--- config.mk ---
export PLATFORM = asap7
export DESIGN_NAME = psum_requant
export DESIGN_NICKNAME = d
export VERILOG_FILES = /design/src/rtl/psum_requant.sv
export SDC_FILE = /design/constraint.sdc
export NUM_CORES = 1
export LEC_CHECK = 0
export ABC_AREA = 1
export BUFFER_PORTS_ARGS = -buffer_cell BUFx4_ASAP7_75t_R
export CAP_MARGIN = 20
export CELL_PAD_IN_SITES_DETAIL_PLACEMENT = 1
export CELL_PAD_IN_SITES_GLOBAL_PLACEMENT = 1
export CORE_MARGIN = 1
export CORE_UTILIZATION = 55
export CORNER = BC
export DETAILED_ROUTE_END_ITERATION = 8
export HOLD_SLACK_MARGIN = 15.0
export PLACE_DENSITY = 0.94
export SETUP_SLACK_MARGIN = 40.0
export SYNTH_ARGS = -nofsm -noshare
export SYNTH_HDL_FRONTEND = slang
export SYNTH_SLANG_ARGS = --single-unit
--- constraint.sdc ---
# times in ps, capacitances in fF
create_clock -name clk -period 1112 [get_ports clk]
set_input_delay 222.4 -clock clk [delete_from_list [all_inputs] [get_ports clk]]
set_output_delay 222.4 -clock clk [all_outputs]
set_load 1 [all_outputs]
--- src/rtl/psum_requant.sv ---
// psum_requant: output stage below one column of the systolic MAC array.
// It accumulates a column's partial sums over several input-channel passes
// in a local buffer. On the last pass it requantizes each sum from the P
// format to the A format (round-half-up, optional ReLU, saturation) and
// presents it through a valid/ready handshake.
//
// State table:
//   state | meaning
//   IDLE  | waiting for start with a valid config
//   RUN   | accepting psums; accumulates in non-last passes, emits in the last
//   DRAIN | last psum accepted; waiting for the final result to be taken
//
// Ports:
//   clk, rst        clock, asynchronous active-high reset
//   start           one-cycle pulse; latches cfg_* (honoured in IDLE only)
//   cfg_len         psums per pass, 1..DEPTH
//   cfg_passes      number of passes, >= 1
//   cfg_relu        clamp negative results to 0 before saturation
//   in_valid/in_psum/in_ready     psum stream from the array column
//   out_valid/out_data/out_ready  requantized activations to memory
//   busy            high whenever state != IDLE
//   done            one-cycle pulse on return to IDLE
module psum_requant #(
  parameter int A_BITWIDTH = 16,
  parameter int A_FRAC_BIT = 8,
  parameter int P_BITWIDTH = 40,
  parameter int P_FRAC_BIT = 14,
  parameter int DEPTH      = 16,
  parameter int PASS_W     = 8
) (
  input  logic                         clk,
  input  logic                         rst,
  input  logic                         start,
  input  logic [$clog2(DEPTH+1)-1:0]   cfg_len,
  input  logic [PASS_W-1:0]            cfg_passes,
  input  logic                         cfg_relu,
  input  logic                         in_valid,
  input  logic [P_BITWIDTH-1:0]        in_psum,
  output logic                         in_ready,
  output logic                         out_valid,
  output logic [A_BITWIDTH-1:0]        out_data,
  input  logic                         out_ready,
  output logic                         busy,
  output logic                         done
);

  localparam int LEN_W = $clog2(DEPTH+1);
  localparam int IDX_W = (DEPTH > 1) ? $clog2(DEPTH) : 1;
  localparam int P     = P_BITWIDTH;
  localparam int A     = A_BITWIDTH;
  localparam int SH    = P_FRAC_BIT - A_FRAC_BIT;
  localparam int SHM1  = (SH > 0) ? SH - 1 : 0;

  // Rounding constant is zero when no shift is needed, so one datapath covers SH==0.
  localparam logic signed [P:0] RND = (SH > 0) ? ((P+1)'(1) << SHM1) : '0;

  localparam logic [P-1:0] P_MAX = {1'b0, {(P-1){1'b1}}};
  localparam logic [P-1:0] P_MIN = {1'b1, {(P-1){1'b0}}};
  localparam logic signed [P:0] A_MAX_X = {{(P+2-A){1'b0}}, {(A-1){1'b1}}};
  localparam logic signed [P:0] A_MIN_X = {{(P+2-A){1'b1}}, {(A-1){1'b0}}};

  typedef enum logic [1:0] {S_IDLE, S_RUN, S_DRAIN} state_t;

  state_t            state, state_nx;
  logic [LEN_W-1:0]  len_q;
  logic [PASS_W-1:0] passes_q;
  logic [PASS_W-1:0] pass;
  logic              relu_q;
  logic [IDX_W-1:0]  idx;
  logic [P-1:0]      acc_buf [DEPTH];

  logic              cfg_ok;
  logic              accept;
  logic              last_pass;
  logic              idx_last;
  logic [P-1:0]      rd;
  logic [P:0]        addend;
  logic [P:0]        sum_x;
  logic [P-1:0]      sum_sat;
  logic signed [P:0] rq_x;
  logic [A-1:0]      rq_a;

  assign cfg_ok    = start && (cfg_len != '0) && (cfg_len <= LEN_W'(DEPTH)) &&
                     (cfg_passes != '0);
  assign in_ready  = (state == S_RUN) && (!out_valid || out_ready);
  assign accept    = in_valid && in_ready;
  assign last_pass = (pass == passes_q - PASS_W'(1));
  assign idx_last  = (LEN_W'(idx) == len_q - LEN_W'(1));
  assign busy      = (state != S_IDLE);
  assign rd        = acc_buf[idx];

  // Accumulate at P+1 bits, then clamp back to the P range.
  always_comb begin
    addend  = (pass == '0) ? '0 : {rd[P-1], rd};
    sum_x   = {in_psum[P-1], in_psum} + addend;
    sum_sat = sum_x[P-1:0];
    if (sum_x[P] != sum_x[P-1]) begin
      sum_sat = sum_x[P] ? P_MIN : P_MAX;
    end
  end

  // Requantize: round-half-up arithmetic shift, optional ReLU, saturate to A.
  always_comb begin
    rq_x = ($signed({sum_sat[P-1], sum_sat}) + RND) >>> SH;
    if (relu_q && rq_x[P]) begin
      rq_x = '0;
    end
    if (rq_x > A_MAX_X) begin
      rq_a = {1'b0, {(A-1){1'b1}}};
    end else if (rq_x < A_MIN_X) begin
      rq_a = {1'b1, {(A-1){1'b0}}};
    end else begin
      rq_a = rq_x[A-1:0];
    end
  end

  always_ff @(posedge clk or posedge rst) begin
    if (rst) begin
      state <= S_IDLE;
    end else begin
      state <= state_nx;
    end
  end

  always_comb begin
    state_nx = state;
    case (state)
      S_IDLE:  if (cfg_ok) state_nx = S_RUN;
      S_RUN:   if (accept && last_pass && idx_last) state_nx = S_DRAIN;
      S_DRAIN: if (!out_valid || out_ready) state_nx = S_IDLE;
      default: state_nx = S_IDLE;
    endcase
  end

  always_ff @(posedge clk or posedge rst) begin
    if (rst) begin
      len_q     <= '0;
      passes_q  <= '0;
      relu_q    <= 1'b0;
      idx       <= '0;
      pass      <= '0;
      out_valid <= 1'b0;
      out_data  <= '0;
      done      <= 1'b0;
    end else begin
      done <= (state == S_DRAIN) && (state_nx == S_IDLE);

      if (state == S_IDLE && cfg_ok) begin
        len_q    <= cfg_len;
        passes_q <= cfg_passes;
        relu_q   <= cfg_relu;
        idx      <= '0;
        pass     <= '0;
      end else if (accept) begin
        if (idx_last) begin
          idx  <= '0;
          pass <= pass + PASS_W'(1);
        end else begin
          idx  <= idx + IDX_W'(1);
        end
      end

      // A reload in the same cycle as a handshake keeps out_valid high.
      if (accept && last_pass) begin
        out_valid <= 1'b1;
        out_data  <= rq_a;
      end else if (out_ready) begin
        out_valid <= 1'b0;
      end
    end
  end

  // Buffer is not reset: pass 0 overwrites every entry before it is read.
  always_ff @(posedge clk) begin
    if (accept && !last_pass) begin
      acc_buf[idx] <= sum_sat;
    end
  end

endmodule

==> results.cfg, run 1 <==
[global_routing]
grt_overflow = 0
grt_usage = 0.142
grt_start_max_net_pins = 62
grt_pass1_wl_mm = 20.2
grt_pass1_vias = 35700

[clocking]
holdBufCountCts = 0
clk_latency_ps = 78
cts.sinks = 686
cts_tree = done
clkTransAtPathRegs_ps = 19
clock_path_buffers = 3
cts_buffers = 36
root_buffer = BUFx8
htree_levels = 2

[synth]
synth_top_area_frac = 0.340
synthCells = 4374
ys.flop_type = DFFHQNx1
async_reset_ff_frac = 0.0671
yosys-top-cells-area = DFFHQNx1 (34%), NOR2x1 (15%), AO21x1 (11%), OAI21x1 (6.3%), AOI21x1 (5.1%)
synth-warning-count = 1
synth-seq-area-share = 0.372
synth_area_um2 = 549
synth_area_per_cell_um2 = 0.126
ys_seq_elements = 686
synth_cell_types = 47
synth_area_leader_cell = DFFHQNx1

[final_layout]
seq_area_um2 = 204
drive_gt1_frac = 0.115
multi_input_area_um2 = 302
n_antenna_cell = 0
fillers = 6895
syn_to_final_growth_pct = 2.94
nNetsFinal = 4372
final_util = 0.572
design_area_um2 = 565

[sta]
fin_tns_setup_ps = 0
whs_ps = 43.6
fmax_ghz = 0.948
worst_pin_slew_ps = 285
rsz0062_at_grt = false
period_needed_ps = 1055
max-slew-margin-rel = 0.111
fin_skew_ps = 12.1
setup_viol = 0
slew_viol_final = 0
hold_viol_final = 0
period_share = 0.949

[detailed_routing]
ant_nets = 0
drc = 0
drt-wirelength-per-cell_um = 2.92
drt_pass1_iterations = 4
via_per_inst = 8.30
totalWireLength_mm = 13.5
highest_layer = M6
m4_length_mm = 1.45
route.vias.total = 38400
m2_length_mm = 4.65
dr_wl_m3_mm = 7.09
drt_iter0_drc = 849

[worst_setup_path]
path_class = reg -> reg
cp_data_arrival_time_ps = 1109
worst-path-max-fanout = 60
crit_path_end_kind = flip-flop
cp_slowest_stage_delay_ps = 88
slowest_stage = DFFASRHQNx1
start_kind = flip-flop
cp.required_ps = 1166

[status]
status = completed

[floorplan]
fp.coreArea_um2 = 988
die_w_um = 33.6
fp-row-count = 116
die_area_um2 = 1130
initial_utilization = 0.556
io_pins = 79
die_h_um = 33.6

[flow_run]
max-cap-violations = 0

[min_path]
hp-class = reg -> reg

[placement]
dp_hpwl_mm = 8.82
io_buffers = 78
gp_congestion = 0.584
placed_area_um2 = 547
## metal layers
| metal | GRT usage | vias up |
|---|---|---|
| M1 | - | 14200 |
| M2 | 0.322 | 21700 |
| M3 | 0.317 | 2296 |
| M4 | 0.0196 | 200 |
| M5 | 0.0250 | 2 |
| M6 | 0 | 0 |
| M7 | 0 | - |
## metrics by stage
stage          setup slack, ps  cells
2_1_floorplan              293   4419
3_3_place_gp               101   4544
3_5_place_dp              78.5   4546
4_1_cts                   66.7   4610
5_1_grt                   43.5   4628
6_report                  57.0   4628
## flip-flops by register name (all words and copies together), names as in the netlist, 2 cells and up
| register | flops |
|---|---|
| out_data | 16 |
| pass | 8 |
| acc_buf | 640 |
| idx | 4 |
| passes_q | 8 |
| len_q | 5 |
| state | 2 |
## worst paths after layout
check	slack (ps)	start	endpoint	cells after the start
max	57	idx[0]$_DFFE_PP0P_	out_data[10]$_DFFE_PP0P_	30
min	44	acc_buf[1][4]$_DFFE_PP_	acc_buf[1][4]$_DFFE_PP_	2
max reg2reg	57	idx[0]$_DFFE_PP0P_	out_data[10]$_DFFE_PP0P_	30
min reg2reg	44	acc_buf[1][4]$_DFFE_PP_	acc_buf[1][4]$_DFFE_PP_	2
max in group asynchronous	896	rst	idx[1]$_DFFE_PP0P_	3
min in group asynchronous	185	rst	passes_q[5]$_DFFE_PP0P_	3
## final cells by class
cell class,count,area share
clock inverters,9,0.00235
flip-flops and latches,686,0.361
repair buffers,151,0.0269
clock buffers,55,0.0261
multi-input cells,3003,0.534
inverters,387,0.0306
well taps,291,0.0150
tie cells,46,0.00356
## kinds of logic (layout without fill, tap and decap cells)
kind of cell	count (synthesis)	after routing	synth area share
other	1	46	0.0000797
buffers and inverters	685	602	0.0783
adder cells (fa/ha/maj)	4	4	0.00122
AO/OA/AOI/OAI	1520	1520	0.296
flip-flops	686	686	0.372
XOR/XNOR	68	68	0.0199
AND/OR/NAND/NOR	1410	1411	0.233
## cell usage in the layout (no fill, tap or decap), drive strengths merged, types with 49 or more instances in the layout
| cell type | n |
|---|---|
| NOR2 | 982 |
| AO21 | 698 |
| DFFHQN | 640 |
| INV | 394 |
| OAI21 | 298 |
| AOI21 | 240 |
| NAND2 | 211 |
| BUF | 206 |
| OAI22 | 121 |
| AND2 | 88 |
| AND3 | 68 |
| OA21 | 51 |
| XOR2 | 50 |
| AOI22 | 49 |
## Yosys cell counts (51+ instances only)
library cell and count:
NOR2x1 970, AO21x1 698, DFFHQNx1 640, INVx1 373, OAI21x1 298, AOI21x1 240
BUFx2 214, NAND2x1 192, OAI22x1 121, AND2x2 88, AND3x1 68, OA21x2 51
## worst max-delay path, delay by kind of cell (launching register included)
kind	cells	cell delay [ps]
fa+ha+maj	1	62
buf+inv	3	128
compound gates	10	266
xor+xnor	1	37
flops	1	88
simple gates	15	341
## timing repair
item                                    in CTS  in global routing
setup buffers                                0                 17
endpoints found under the hold margin        0                  0
resized for setup                            0                  1
endpoints found under the setup margin       0                 15
Power of run 1 is left out: the tool's default activity adds up to more than one toggle a clock period on the data nets, which glitch-free logic cannot reach.
==> inputs of run 2 (changes only) <==
ABC_AREA = unset   (was 1)
CORE_MARGIN = 1.2   (was 1)
TNS_END_PERCENT = 10   (was unset)
==> results.cfg, run 2 <==
[synth]
synth-xor-area-share = 0.0241
yosysMostFrequentCell = NAND2x1
synth_simple_gate_area_share = 0.235
ys.flop_type = DFFHQNx1
synthCells = 4505
synth_common_cells = NAND2x1 (723), DFFHQNx1 (640), OA21x2 (589)
synth_comb_area_leader = compound AO/OA/AOI/OAI gates
synth_area_per_cell_um2 = 0.126
ys_seq_elements = 686
synth-warning-count = 1
synth_area_leader_cell = DFFHQNx1
yosys-top-cells-area = DFFHQNx1 (33%), NAND2x1 (11%), OA21x2 (11%), AO21x1 (5.7%), OA211x2 (5.2%)
async_reset_ff_frac = 0.0671
synth_top_area_frac = 0.330
synth-seq-area-share = 0.361
synth_area_um2 = 566
synth_compound_area_frac = 0.295
synthAdderAreaFrac = 0.0109
synth_cell_types = 54

[worst_setup_path]
cp_data_arrival_time_ps = 1135
crit_path_end_kind = flip-flop
reg2reg_slack_ps = 35
cp.required_ps = 1170
crit_top_cell = AND2x2
start_kind = flip-flop
rr_startpoint = idx[1]$_DFFE_PP0P_
rr_worst_depth = 32
slowest_stage = DFFASRHQNx1
cp_slowest_stage_delay_ps = 78
reg2reg_to = out_data[6]$_DFFE_PP0P_
path_class = reg -> reg
worst-path-max-fanout = 99

[sta]
setup_viol = 0
period_needed_ps = 1077
hold_viol_final = 0
fin_skew_ps = 11.7
fmax_ghz = 0.929
worst_pin_slew_ps = 243
slew_viol_final = 0
whs_ps = 36.6
rsz0062_at_grt = false
max-slew-margin-rel = 0.240
fin_tns_setup_ps = 0
period_share = 0.968

[flow_run]
max-cap-violations = 0

[clocking]
root_buffer = BUFx8
clkTransAtPathRegs_ps = 16
htree_levels = 2
cts.sinks = 686
cts_buffers = 36
clk_latency_ps = 79
clock_path_buffers = 3
holdBufCountCts = 0
cts_tree = done
cts_resized = 0

[floorplan]
fp.coreArea_um2 = 1020
die_w_um = 34.5
die_area_um2 = 1190
io_pins = 79
die_h_um = 34.5
initial_utilization = 0.554
fp-row-count = 118

[final_layout]
top_register = acc_buf
syn_to_final_growth_pct = 2.64
fillers = 7036
nNetsFinal = 4439
most-common-layout-cells = NAND2x1 (716), DFFHQNx1 (640), OA21x2 (589), AO21x1 (369), INVx1 (319)
finalNonFillerCells = 4702
largest_register_ffs = 640
drive_gt1_frac = 0.353
largestRegisters = acc_buf (640), out_data (16)
final_common_cell = NAND2x1
n_antenna_cell = 0

[placement]
dp_hpwl_mm = 10.3
io_buffers = 78
dp.cells = 4631
gp_congestion = 0.653

[status]
status = completed

[detailed_routing]
drt_iter0_drc = 1141
drt_pass1_iterations = 4
route.vias.total = 42600
ant_nets = 0
drc = 0
totalWireLength_mm = 15.7
via_per_inst = 9.05
drt-wirelength-per-cell_um = 3.34

[global_routing]
grt_usage = 0.152
grt_pass1_wl_mm = 22.7
grt_start_max_net_pins = 100
grt_pass1_vias = 38500
grt_overflow = 0

[min_path]
hp-class = reg -> reg
hold_depth = 1
worstHoldStart = acc_buf[14][18]$_DFFE_PP_
worst_hold_path.endpoint = acc_buf[14][18]$_DFFE_PP_
==> run 2: changes by cell type after synthesis, sizes merged, moves of 145 or more <==
cell,before,now
NAND2,211,724
OA21,51,589
OAI21,298,44
OR3,2,147
NOR2,981,141
OA211,10,251
AOI21,240,93
AO21,698,371
==> run 2: cell families after synthesis <==
kind of cell               after synthesis
AOI/OAI and AO/OA                     1523
xor gates and xnor gates                85
DFF                                    686
other                                    1
adders and majority gates               46
buffers and inverters                  688
and+or+nand+nor                       1476
==> run 2: per-stage QoR <==
stage                     utilization  instance area, um2  setup WS [ps]
final                           0.569                 581           35.2
after global routing            0.569                 581           41.6
after CTS                       0.569                 580           52.2
after detailed placement        0.553                 565           7.67
after global placement          0.553                 565           18.5
after floorplan                     -                 568            131
==> run 2: how the worst max path moves through the flow <==
stage	startpoint	end	slack (ps)	cells after the start
finish	idx[1]$_DFFE_PP0P_	out_data[6]$_DFFE_PP0P_	35	32
detailed placement	in_psum[15]	out_data[6]$_DFFE_PP0P_	8	30
global placement	in_psum[15]	out_data[6]$_DFFE_PP0P_	19	30
CTS	idx[3]$_DFFE_PP0P_	out_data[6]$_DFFE_PP0P_	52	29
floorplan	in_psum[15]	out_data[10]$_DFFE_PP0P_	131	30
global route	idx[1]$_DFFE_PP0P_	out_data[6]$_DFFE_PP0P_	42	32
==> run 2: cell type report <==
cell class	count	area, um2	share of cell area
flip-flops and latches	686	204	0.351
well taps	296	8.63	0.0149
repair buffers	156	16.2	0.0280
tie cells	46	2.01	0.00347
inverters	322	14.1	0.0243
multi-input cells	3130	320	0.551
clock buffers	48	13.1	0.0226
clock inverters	18	2.32	0.00399
==> run 2: repair_timing <==
| action | CTS | global route |
|---|---|---|
| setup endpoints to repair | 0 | 15 |
| setup buffers | 0 | 5 |
| endpoints found under the hold margin | 0 | 0 |
==> run 2: layer usage <==
layer	up-vias	wire length [um]	global-route usage
M1	15100	-	-
M2	23600	5090	0.351
M3	3529	7590	0.315
M4	368	2550	0.0467
M5	22	403	0.0262
M6	4	33	0.00170
M7	-	13	0.000887
==> run 2: critical path: cells and delay by family, from the launching register on <==
family	cells	cell delay (ps)
AND/OR/NAND/NOR	13	398
AO/OA/AOI/OAI	10	233
buffers and inverters	4	124
adder cells (fa/ha/maj)	3	80
flip-flops	1	78
XOR/XNOR	2	55
Power of run 2 is left out for the same reason.
